### src/rtl/elevator_car_ctrl.sv
// 8-floor elevator car controller: call latching, SCAN scheduling, floor stepping and door dwell.
// Optional emergency stop input is compiled in with `define ELEV_ESTOP_EN.
module elevator_car_ctrl #(
    parameter int TRAVEL_CYCLES = 50,
    parameter int DOOR_CYCLES   = 100
) (
    input  logic       clk,
    input  logic       rst_n,
    input  logic [7:0] call_req,
    output logic [2:0] floornum,
    output logic       state,
    output logic       moving,
    output logic       door_open,
    output logic [7:0] pending
`ifdef ELEV_ESTOP_EN
    ,
    input  logic       estop
`endif
);

    localparam int TMAX = (TRAVEL_CYCLES > DOOR_CYCLES) ? TRAVEL_CYCLES : DOOR_CYCLES;
    localparam int TW   = (TMAX > 1) ? $clog2(TMAX) : 1;
    localparam logic [TW-1:0] TRAVEL_LOAD = TW'(TRAVEL_CYCLES - 1);
    localparam logic [TW-1:0] DOOR_LOAD   = TW'(DOOR_CYCLES - 1);

    typedef enum logic [1:0] {
        IDLE       = 2'd0,
        MOVING     = 2'd1,
        DOORS_OPEN = 2'd2
    } fsm_t;

    fsm_t          fsm_q, fsm_d;
    logic [TW-1:0] timer_q, timer_d;
    logic [2:0]    floor_q, floor_d;
    logic          dir_q, dir_d;
    logic [7:0]    pending_q, pending_d;
    logic          moving_q, door_q;
    logic          hold_w;

`ifdef ELEV_ESTOP_EN
    assign hold_w = estop;
`else
    assign hold_w = 1'b0;
`endif

    logic [7:0] above_w, below_w, door_mask_w;
    logic       ahead_w, behind_w;

    for (genvar gi = 0; gi < 8; gi++) begin : g_dir_masks
        assign above_w[gi] = pending_q[gi] && (3'(gi) > floor_q);
        assign below_w[gi] = pending_q[gi] && (3'(gi) < floor_q);
    end

    assign ahead_w     = dir_q ? |below_w : |above_w;
    assign behind_w    = dir_q ? |above_w : |below_w;
    // A call for the open floor only extends the dwell, so it is masked from the latch.
    assign door_mask_w = (fsm_q == DOORS_OPEN) ? (8'd1 << floor_q) : 8'd0;

    always_comb begin
        fsm_d     = fsm_q;
        timer_d   = timer_q;
        floor_d   = floor_q;
        dir_d     = dir_q;
        pending_d = pending_q | (call_req & ~door_mask_w);
        if (!hold_w) begin
            case (fsm_q)
                IDLE: begin
                    if (pending_q[floor_q]) begin
                        fsm_d              = DOORS_OPEN;
                        timer_d            = DOOR_LOAD;
                        pending_d[floor_q] = 1'b0;
                    end else if (ahead_w) begin
                        fsm_d   = MOVING;
                        timer_d = TRAVEL_LOAD;
                    end else if (behind_w) begin
                        fsm_d   = MOVING;
                        timer_d = TRAVEL_LOAD;
                        dir_d   = ~dir_q;
                    end
                end
                MOVING: begin
                    if (timer_q == '0) begin
                        floor_d = dir_q ? floor_q - 3'd1 : floor_q + 3'd1;
                        if (pending_q[floor_d]) begin
                            fsm_d              = DOORS_OPEN;
                            timer_d            = DOOR_LOAD;
                            pending_d[floor_d] = 1'b0;
                        end else begin
                            timer_d = TRAVEL_LOAD;
                        end
                    end else begin
                        timer_d = timer_q - 1'b1;
                    end
                end
                DOORS_OPEN: begin
                    if (call_req[floor_q]) begin
                        timer_d = DOOR_LOAD;
                    end else if (timer_q == '0) begin
                        fsm_d = IDLE;
                    end else begin
                        timer_d = timer_q - 1'b1;
                    end
                end
                default: fsm_d = IDLE;
            endcase
        end
    end

    always_ff @(posedge clk or negedge rst_n) begin
        if (!rst_n) begin
            fsm_q     <= IDLE;
            timer_q   <= '0;
            floor_q   <= 3'd0;
            dir_q     <= 1'b0;
            pending_q <= 8'd0;
            moving_q  <= 1'b0;
            door_q    <= 1'b0;
        end else begin
            fsm_q     <= fsm_d;
            timer_q   <= timer_d;
            floor_q   <= floor_d;
            dir_q     <= dir_d;
            pending_q <= pending_d;
            moving_q  <= (fsm_d == MOVING) && !hold_w;
            door_q    <= (fsm_d == DOORS_OPEN);
        end
    end

    assign floornum  = floor_q;
    assign state     = dir_q;
    assign moving    = moving_q;
    assign door_open = door_q;
    assign pending   = pending_q;

endmodule

### config.mk
export PLATFORM = ihp-sg13g2
export DESIGN_NAME = elevator_car_ctrl
export DESIGN_NICKNAME = d
export VERILOG_FILES = /design/src/rtl/elevator_car_ctrl.sv
export SDC_FILE = /design/constraint.sdc
export NUM_CORES = 1
export LEC_CHECK = 0
export BUFFER_PORTS_ARGS = -buffer_cell sg13g2_buf_2
export CAP_MARGIN = 25
export CORE_UTILIZATION = 45
export DETAILED_ROUTE_END_ITERATION = 6
export GPL_ROUTABILITY_DRIVEN = 0
export PLACE_DENSITY = 0.75
export SYNTH_ARGS = -nofsm -noshare
export SYNTH_HDL_FRONTEND = slang
export SYNTH_SLANG_ARGS = --single-unit
### constraint.sdc
create_clock -name clk -period 2.5 [get_ports clk]
set_clock_uncertainty 0.05 [all_clocks]
set_input_delay 0.25 -clock clk [delete_from_list [all_inputs] [get_ports clk]]
set_output_delay 0.25 -clock clk [all_outputs]
set_load 0.005 [all_outputs]
== Word level (Yosys, flattened, before mapping) ==
Index checks and enable logic that the tools add are counted.

* Add/sub/neg operators: 3
* Multiply operators: 0
* Div/mod/pow operators: 0
* Magnitude comparators: 18
* Equality and inequality tests: 6
* Shift-type cells: 1
* Mux-type cells: 34
* Bitwise operators: 10
* Reduce and logical (&&, ||, !) cells: 24

{| class="wikitable"
|+ Operators by type and width
! kind !! number
|-
| two-way mux 7 bit || 7
|-
| two-way mux 8 bit || 4
|-
| AND 8 bit || 3
|-
| NOT 8 bit || 3
|-
| case mux 7 bit (3 select lines) || 1
|-
| logical AND 1 bit || 16
|-
| case mux 8 bit (2 select lines) || 1
|-
| two-way mux 2 bit || 7
|-
| OR reduction 7 bit || 2
|-
| greater-than comparator 3 bit (first input constant) || 4
|-
| binary-select mux 1 bit (select 3 bit) || 3
|-
| < comparator 3 bit (first input constant) || 3
|-
| < comparator 3 x 4 -> 1 bit (second input constant) || 2
|-
| OR 8 bit || 1
|-
| << shifter 1 x 3 -> 8 bit (first input constant) || 1
|-
| logical NOT 7 bit || 1
|-
| two-way mux 1 bit || 7
|-
| subtractor 7 x 1 -> 7 bit (second input constant) || 1
|-
| demux 1 bit (select 3 bit) || 2
|-
| greater-or-equal comparator 3 x 1 -> 1 bit (second input constant) || 2
|-
| greater-than comparator 2 x 3 -> 1 bit (first input constant) || 2
|-
| < comparator 1 x 3 -> 1 bit (first input constant) || 2
|-
| < comparator 2 x 3 -> 1 bit (first input constant) || 2
|-
| case mux 2 bit (3 select lines) || 1
|-
| other kinds (14) || 18
|}

* Register bits after elaboration: 23
* Latch bits: 0
* Bits in writable memories: 0
* ROM bits: 0
* Output and inout bits: 14
* Memories: 0

== Logic depth before layout (Yosys ltp) ==
Gate-level depths: netlist (run 1).

* Depth in word-level cells: 11
* Mapped depth: 10
* Depth with buffers taken out: 7

== Worst setup path before layout (run 1) ==
OpenSTA, ideal clock, no wires.

* Path type: register -> register
* From: reg dir_q (netlist: state)
* To: reg timer_q[4]
* Setup time: 127 ps
* Arrival: 1100 ps
* Slack: 1223 ps
* Cell stages (with the launch flop): 9
* Buffers on the path: 1
* Path through: dfrbpq_1 buf_16 nor2b_2 mux2_1 and2_1 nor4_2 o21ai_1 and2_1 o21ai_1

* Longest elaborated chain between the ends: 6

{| class="wikitable"
|+ RTL lines
! what !! line !! RTL
|-
| start, declared || 35 || <nowiki>logic dir_q, dir_d;</nowiki>
|-
| start signal, assigned || 122 || <nowiki>dir_q <= dir_d;</nowiki>
|-
| two-way mux 3 bit || 83 || <nowiki>floor_d = dir_q ? floor_q - 3'd1 : floor_q + 3'd1;</nowiki>
|-
| binary-select mux 1 bit (select 3 bit) || 84 || <nowiki>if (pending_q[floor_d]) begin</nowiki>
|-
| two-way mux 1 bit (not written as such) || 84 ||
|-
| two-way mux 7 bit || 84 ||
|-
| two-way mux 7 bit || 82 || <nowiki>if (timer_q == '0) begin</nowiki>
|-
| case mux 7 bit (3 select lines) || 66 || <nowiki>case (fsm_q)</nowiki>
|-
| end signal, assigned || 120 || <nowiki>timer_q <= timer_d;</nowiki>
|-
| end, declared || 33 || <nowiki>logic [TW-1:0] timer_q, timer_d;</nowiki>
|}

Parallel ways exist; a longest one is shown, timed or not. The select of a mux whose other input is x is not followed.
A chain may end at the register's enable or synchronous reset.

== Worst setup path in the final report (run 1) ==
* From: reg floor_q[2] (netlist: floornum[2])
* To: reg timer_q[4]

* Longest elaborated chain between the ends: 7

{| class="wikitable"
|+ RTL lines
! what !! line !! RTL
|-
| start, declared || 34 || <nowiki>logic [2:0] floor_q, floor_d;</nowiki>
|-
| start signal, assigned || 121 || <nowiki>floor_q <= floor_d;</nowiki>
|-
| adder 3 x 1 -> 3 bit (tied with other cells) || 83 ||
|-
| two-way mux 3 bit (tied with other cells) || 83 ||
|-
| binary-select mux 1 bit (select 3 bit) or OR reduction 7 bit (tied branches) || 84, 54, 55 ||
|-
| two-way mux 1 bit (on tied branches) || 84, 54 ||
|-
| two-way mux 7 bit (on tied branches) || 84, 72 ||
|-
| two-way mux 7 bit (on tied branches) || 82, 68 ||
|-
| case mux 7 bit (3 select lines) || 66 ||
|}

Parallel ways exist; a longest one is shown, timed or not. The select of a mux whose other input is x is not followed.

==> metrics.csv, run 1 <==
stage,metric,value,unit
route,antenna-violating nets left,0,
cts,Clock Path Buffers,2,
timing,Fin Hold WS,0.2074,ns
die,die extent in y,119.4,um
global_routing,antenna violations before repair,0,
synthesis,Syn. warnings,1,
cts,root buf cell,buf_4,
power_and_ir_drop,maximum vdd drop,0.004921,V
global_routing,pin count of the biggest net entering global routing,9,
route,vias,1741,
status,status,finished clean,
timing,Tmin final,1.784,ns
finish,proportion of layout cells with a drive suffix above 1,0.1614,
global_routing,number of global-route vias before repair,1760,
finish,fill count,412,
synthesis,main flop type after synthesis,dfrbpq_1,
placed_design,Port Buffer Count,23,
synthesis,syn_nets,228,
timing,Final Hold Viols,0,
die,Core ar.,6668,um2
synthesis,Post-Syn Area per Cell,14.69,um2
route,TritonRoute pass-1 iters,4,
placed_design,dpl hpwl,5045,um
global_routing,total gr overflow,0,
critical_path,Worst Path Arrival,1.80,ns
route,final wirelength,6400,um
timing,RSZ-0062 raised after global routing,no,
global_routing,first-pass GRT wire length,10480,um
timing,max-fanout violation count,0,
timing,setup TNS,0,ns
cts,hold_buf cts,0,
critical_path,Crit path buffers/inverters,2,
timing,f_max,560.6,MHz
synthesis,Synth area leader,dfrbpq_1,
critical_path,slowest stage cell on the critical path,dfrbpq_1,
route,initial DRC count,111,
synthesis,Synth cell types,36,
power_and_ir_drop,Leak,219.5,nW
cts,worst skew pair latency,0.19,ns
job,Max Cap Viol,0,
synthesis,Syn Inst Count,218,
critical_path,crit path capture type,flop,
timing,Max transition margin,0.8495,
synthesis,Yosys reg bits,21,
cts,Clock Sinks,21,
synthesis,Yosys top cell area share,0.3213,
finish,diode count,0,
finish,area of the multi-input gates,1880,um2
critical_path,CP Max Fanout,8,
critical_path,crit-path cells,buf_1 > inv_2 > mux2_1 > and2_1 > nor4_2 > o21ai_1 > and2_1 > o21ai_1,
critical_path,Max stage delay on crit path,0.27,ns
cts,"Reg clk slew, reported paths",0.04,ns
timing,final slew viol count,0,
cts,htree depth,2,
synthesis,synthesized area,3202,um2
cts,CTS tree,done,
synthesis,most frequent cell after synthesis,o21ai_1,
route,Metal3 routed WL,3041,um
timing,part of the cycle the worst path needs,0.7135,
critical_path,Setup crit start kind,flop,
route,vias per cell,6.854,
route,wire length on Metal2,3051,um
die,die area,14250,um2
placed_design,pre-CTS setup slack,0.7764,ns
finish,Area growth syn-to-layout,4.816,%
critical_path,CP required,2.52,ns
route,Metal4 WL,307,um
synthesis,"top cells by count, synth","40 x o21ai_1, 21 x dfrbpq_1, 19 x nor2_1",
cts,Post-CTS Resized,0,
global_routing,total track usage,0.06411,
die,Tap Cells,0,
critical_path,critical path class,reg2reg,
die,Starting Density,0.4803,
timing,Final setup viols,0,
timing,Setup WS post-layout,0.7163,ns
critical_path,Crit path max-delay family,simple AND/OR/NAND/NOR gates,
route,wire per inst,25.20,um
synthesis,synth top area cells,"dfrbpq_1 32%, o21ai_1 11%, a21oi_1 4.5%",
die,io pins,24,
cts,TritonCTS Buffers,5,
power_and_ir_drop,pwr dens,350.8,nW/um2
die,die width,119.4,um
finish,nets,263,
worst_hold_path,worst min path class,in2reg,
cts,setup bufs post-CTS,0,
synthesis,post-synthesis sequential area ratio,0.3213,
die,# rows,21,
finish,register area,1029,um2
timing,Worst Tran Pin Value,0.3774,ns
route,DRC,0,
## worst reg2reg max path: stages (launching register included)
cell and delay [ns]:
dfrbpq_1 0.27, buf_1 0.22, inv_2 0.16, mux2_1 0.19, and2_1 0.10, nor4_2 0.24
o21ai_1 0.24, and2_1 0.12, o21ai_1 0.08
## state kept, by name (all words and copies together) (netlist names)
| register | flops |
|---|---|
| pending | 8 |
| timer_q | 7 |
| floornum | 3 |
| door_open | 1 |
| fsm_q | 1 |
| state | 1 |
## final cells by class
cell class	instances	share of cell area
multi-input cells	180	0.5600
flip-flops and latches	21	0.3065
repair buffers	37	0.09297
clock buffers	5	0.02162
inverters	8	0.01405
clock inverters	3	0.004865
## per-stage QoR
stage | total power, mW | area [um2] | utilization | instances
final | 1.177 | 3357 | 0.5034 | 254
after global routing | 1.259 | 3357 | 0.5034 | 254
after CTS | 1.177 | 3357 | 0.5034 | 254
after detailed placement | 1.024 | 3268 | 0.4901 | 246
after global placement | 1.019 | 3268 | 0.4901 | 246
after floorplan | 0.9169 | 3202 | - | 218
## path summary, 6_finish.rpt
check                                   startpoint                      to  slack (ns)  cells after the start
min reg2reg                 timer_q[3]$_DFFE_PN0P_  timer_q[3]$_DFFE_PN0P_        0.26                      1
min                                    call_req[3]    pending[3]$_DFF_PN0_        0.21                      3
max                        floornum[2]$_DFFE_PN0P_  timer_q[4]$_DFFE_PN0P_        0.72                      8
min in group asynchronous                    rst_n  timer_q[1]$_DFFE_PN0P_        0.25                      1
max in group asynchronous                    rst_n    pending[1]$_DFF_PN0_        1.86                      2
max reg2reg                floornum[2]$_DFFE_PN0P_  timer_q[4]$_DFFE_PN0P_        0.72                      8
## placed cells by master, fill, tap and decap left out, types with 3 or more instances in the layout
master	netlist	routed
inv_1	6	9
buf_1	0	13
a21oi_1	16	16
nor2b_1	6	6
dfrbpq_1	21	21
xnor2_1	4	4
nor3_1	8	8
o21ai_1	40	40
mux2_1	8	8
and3_1	3	3
buf_4	1	5
a22oi_1	6	6
nor4_1	4	4
and2_1	10	10
buf_2	0	24
nand3_1	14	14
nor2_1	19	19
mux4_1	3	3
nand2_1	15	15
nand2b_1	4	4
## where the power goes
part | total, mW | internal, mW | switching [mW]
sequential | 0.602 | 0.545 | 0.0564
clock | 0.152 | 0.0772 | 0.0743
combinational | 0.424 | 0.171 | 0.253
total | 1.18 | 0.794 | 0.384
## logic make-up (layout without fill, tap and decap cells)
kind of cell / Yosys count / in the layout / share of synthesized area
AND/OR/NAND/NOR: 98 / 98 / 0.2850
buffers and inverters: 17 / 53 / 0.09179
flip-flops: 21 / 21 / 0.3213
XOR/XNOR: 5 / 5 / 0.02266
multiplexers: 12 / 12 / 0.08726
AO/OA/AOI/OAI: 65 / 65 / 0.1920
## layer usage
layer,vias up,global-route usage,share of wire
Metal1,872,-,-
Metal4,0,0,0.048
Metal3,52,0.1070,0.48
Metal2,817,0.1548,0.48
Metal5,-,0,0
Note: power is estimated with default switching activity, not from simulation.
==> inputs of run 2 (changes only) <==
Settings changed: ABC_AREA set to 1, PLACE_DENSITY 0.75 to 0.78.
Clock period 2.5 ns to 1.51 ns, I/O delays scaled along.
==> run 2 against run 1 <==
Compared with the run above: the run now ends with setup timing unresolved; sequential share of layout area shrank 3.2 points; via count is 14% higher; area after synthesis fell by 7.2%; global-route usage increased by 0.73 points; worst setup slack worse by 0.72 ns.
==> metrics.csv, run 2 <==
stage,metric,value,unit,change
synthesis,syn_nets,249,,was 228
route,DRC,0,,unchanged
timing,final slew viol count,0,,unchanged
cts,"Reg clk slew, reported paths",0.06,ns,was 0.04 ns
timing,Final setup viols,1,,was 0
placed_design,Port Buffer Count,23,,unchanged
power_and_ir_drop,Leak,180.3,nW,was 219.5 nW
critical_path,Setup crit start kind,flop,,unchanged
finish,most frequent cells in the layout,"43 x buf_1, 31 x buf_2, 29 x nand2_1, 27 x nor2_1, 21 x nand2_2",,"was 40 x o21ai_1, 24 x buf_2, 21 x dfrbpq_1, 19 x nor2_1, 16 x a21oi_1"
critical_path,r2r endpoint,timer_q[6]$_DFFE_PN0P_,,was timer_q[4]$_DFFE_PN0P_
route,initial DRC count,229,,was 111
finish,diode count,0,,unchanged
placed_design,pre-CTS setup slack,-0.06359,ns,was 0.7764 ns
route,vias,1983,,"was 1,741"
finish,nets,330,,was 263
critical_path,Worst Path Arrival,1.53,ns,was 1.80 ns
cts,Clock Sinks,21,,unchanged
die,Tap Cells,0,,unchanged
worst_hold_path,worst min path class,in2reg,,unchanged
die,die extent in y,116.3,um,was 119.4 um
power_and_ir_drop,switching fraction of total power,0.3321,,was 0.3258
cts,CTS tree,done,,unchanged
synthesis,post-synthesis sequential area ratio,0.3462,,was 0.3213
synthesis,most frequent cell after synthesis,nand2_1,,was o21ai_1
die,die area,13520,um2,"was 14,250 um2"
worst_hold_path,worst hold stages,3,,unchanged
power_and_ir_drop,maximum vdd drop,0.005167,V,was 0.004921 V
timing,Final Hold Viols,0,,unchanged
global_routing,pin count of the biggest net entering global routing,9,,unchanged
route,final wirelength,7332,um,was 6400 um
die,Core ar.,6401,um2,was 6668 um2
finish,"commonest non-fill, non-tap cell in the layout",buf_1,,was o21ai_1
global_routing,antenna violations before repair,0,,unchanged
timing,Setup WS post-layout,-0.0002108,ns,was 0.7163 ns
critical_path,CP Max Fanout,6,,was 8
synthesis,Post-Syn Area per Cell,12.44,um2,was 14.69 um2
critical_path,crit path capture type,flop,,unchanged
global_routing,total gr overflow,0,,unchanged
die,die width,116.3,um,was 119.4 um
power_and_ir_drop,Seq pwr share,0.477,,was 0.511
synthesis,"top cells by count, synth","43 x nand2_1, 29 x nor2_1, 21 x dfrbpq_1, 21 x inv_1, 19 x nand3_1",,"was 40 x o21ai_1, 21 x dfrbpq_1, 19 x nor2_1"
worst_hold_path,Worst Min Path Start,call_req[6],,was call_req[3]
route,Metal3 routed WL,3068,um,was 3041 um
timing,setup TNS,-0.0002108,ns,was 0 ns
critical_path,r2r worst-path depth,13,,was 8
route,TritonRoute pass-1 iters,4,,unchanged
global_routing,first-pass GRT wire length,11110,um,"was 10,480 um"
worst_hold_path,hold endpoint,pending[6]$_DFF_PN0_,,was pending[3]$_DFF_PN0_
timing,max-fanout violation count,0,,unchanged
critical_path,critical path class,reg2reg,,unchanged
power_and_ir_drop,pwr dens,538.7,nW/um2,was 350.8 nW/um2
cts,hold_buf cts,0,,unchanged
global_routing,number of global-route vias before repair,1789,,"was 1,760"
synthesis,Yosys reg bits,21,,unchanged
synthesis,synth top area cells,"dfrbpq_1 35%, nand2_1 11%, nor2_1 7.1%",,"was dfrbpq_1 32%, o21ai_1 11%, a21oi_1 4.5%"
route,wire per inst,22.84,um,was 25.20 um
finish,fill count,382,,was 412
route,wire length on Metal2,3586,um,was 3051 um
finish,Area growth syn-to-layout,26.68,%,was 4.816%
finish,proportion of layout cells with a drive suffix above 1,0.2835,,was 0.1614
synthesis,main flop type after synthesis,dfrbpq_1,,unchanged
status,status,"finished, violations left",,was finished clean
route,antenna-violating nets left,0,,unchanged
critical_path,reg2reg start,floornum[0]$_DFFE_PN0P_,,was floornum[2]$_DFFE_PN0P_
cts,htree depth,2,,unchanged
timing,RSZ-0062 raised after global routing,yes,,was no
job,Max Cap Viol,0,,unchanged
global_routing,total track usage,0.07143,,was 0.06411
cts,root buf cell,buf_4,,unchanged
power_and_ir_drop,Switch Pwr,0.6734,mW,was 0.3837 mW
cts,Clock Path Buffers,2,,unchanged
die,Starting Density,0.4643,,was 0.4803
synthesis,synthesized area,2972,um2,was 3202 um2
timing,f_max,662.2,MHz,was 560.6 MHz
timing,Max transition margin,0.9071,,was 0.8495
synthesis,Syn Inst Count,239,,was 218
timing,Tmin final,1.510,ns,was 1.784 ns
critical_path,R2R setup slack,-0.0002,ns,was 0.72 ns
finish,Largest register FFs,8,,unchanged
power_and_ir_drop,Clk pwr share,0.138,,was 0.129
die,# rows,21,,unchanged
synthesis,Synth cell types,25,,was 36
synthesis,Synth area leader,dfrbpq_1,,unchanged
power_and_ir_drop,Comb pwr share,0.385,,was 0.360
die,io pins,24,,unchanged
critical_path,CP required,1.53,ns,was 2.52 ns
synthesis,Syn. warnings,1,,unchanged
status,failing checks,setup timing,,
timing,Worst Tran Pin Value,0.2329,ns,was 0.3774 ns
timing,part of the cycle the worst path needs,1.000,,was 0.7135
route,vias per cell,6.178,,was 6.854
cts,worst skew pair latency,0.20,ns,was 0.19 ns
cts,TritonCTS Buffers,5,,unchanged
route,Metal4 WL,641,um,was 307 um
placed_design,dpl hpwl,5341,um,was 5045 um
power_and_ir_drop,internal power,1.354,mW,was 0.7936 mW
synthesis,Yosys top cell area share,0.3462,,was 0.3213
==> run 2: cell types whose count changed after synthesis, sizes merged, moves of 6 or more <==
cell	change
inv	+16
mux2	-9
nor2	+15
and2	-7
a22oi	+8
o21ai	-25
nor4	-6
nand2	+34
==> run 2: layout make-up <==
type / instances / area [um2] / share of cell area
multi-input combinational: 190 / 1813 / 0.4814
clock inverter: 3 / 16.33 / 0.004337
sequential: 21 / 1034 / 0.2747
clock buffer: 5 / 72.58 / 0.01928
inverter: 24 / 150.6 / 0.04000
timing repair buffer: 78 / 678.6 / 0.1802
==> run 2: metrics by stage <==
step	cell area [um2]	utilization	total power, mW	instances	hold WS [ns]
6_report	3765	0.5882	2.028	321	0.09767
5_1_grt	3765	0.5882	2.142	321	0.08114
4_1_cts	3467	0.5417	1.916	301	0.08954
3_5_place_dp	3358	0.5247	1.634	292	0.2398
3_3_place_gp	3358	0.5247	1.617	292	0.2383
2_1_floorplan	2972	-	1.429	239	0.1980
==> run 2: logic make-up (layout without fill, tap and decap cells) <==
kind of cell / Yosys count / after routing / share of synthesized area
and+or+nand+nor: 138 / 138 / 0.3957
buffers and inverters: 28 / 110 / 0.07633
xor gates and xnor gates: 6 / 6 / 0.02931
AOI/OAI and AO/OA: 46 / 46 / 0.1525
DFF: 21 / 21 / 0.3462
==> run 2: what timing repair did <==
item	4_1_cts	5_1_grt
resized for setup	6	32
pin swaps	1	20
setup endpoints to repair	15	17
setup buffers	1	21
==> run 2: worst max-delay path by stage <==
stage	cells after the start	from	slack [ns]	end
after floorplan	11	floornum[0]$_DFFE_PN0P_	0.11	timer_q[1]$_DFFE_PN0P_
after global placement	15	floornum[0]$_DFFE_PN0P_	-0.05	timer_q[6]$_DFFE_PN0P_
after detailed placement	13	floornum[0]$_DFFE_PN0P_	-0.06	timer_q[3]$_DFFE_PN0P_
after CTS	16	floornum[1]$_DFFE_PN0P_	0.003	timer_q[6]$_DFFE_PN0P_
after global routing	13	floornum[0]$_DFFE_PN0P_	-0.12	timer_q[6]$_DFFE_PN0P_
final	13	floornum[0]$_DFFE_PN0P_	-0.0002	timer_q[6]$_DFFE_PN0P_
==> run 2: layer usage <==
| metal | GRT usage | share of wire |
|---|---|---|
| Metal2 | 0.1848 | 0.49 |
| Metal3 | 0.1105 | 0.42 |
| Metal4 | 0 | 0.087 |
| Metal5 | 0 | 0.0049 |
==> run 2: worst max-delay path, cell delays in order (launching register included) <==
cell and delay [ns]:
dfrbpq_2 0.24, buf_8 0.09, nand3_1 0.15, nand2_1 0.07, nand2_1 0.07, nand2_2 0.09, nand4_1 0.15, nand2_1 0.10
nor2_2 0.06, nand2_2 0.05, nand2_2 0.06, o21ai_1 0.08, nor2_1 0.06, nor2_1 0.06
==> run 2: power by group through the flow <==
stage	registers (mW)	logic (mW)	clock network [mW]
4_1_cts	0.964	0.673	0.279
3_3_place_gp	0.969	0.649	0
5_1_grt	0.979	0.862	0.301
3_5_place_dp	0.972	0.662	0
2_1_floorplan	0.959	0.470	0
6_report	0.967	0.780	0.281
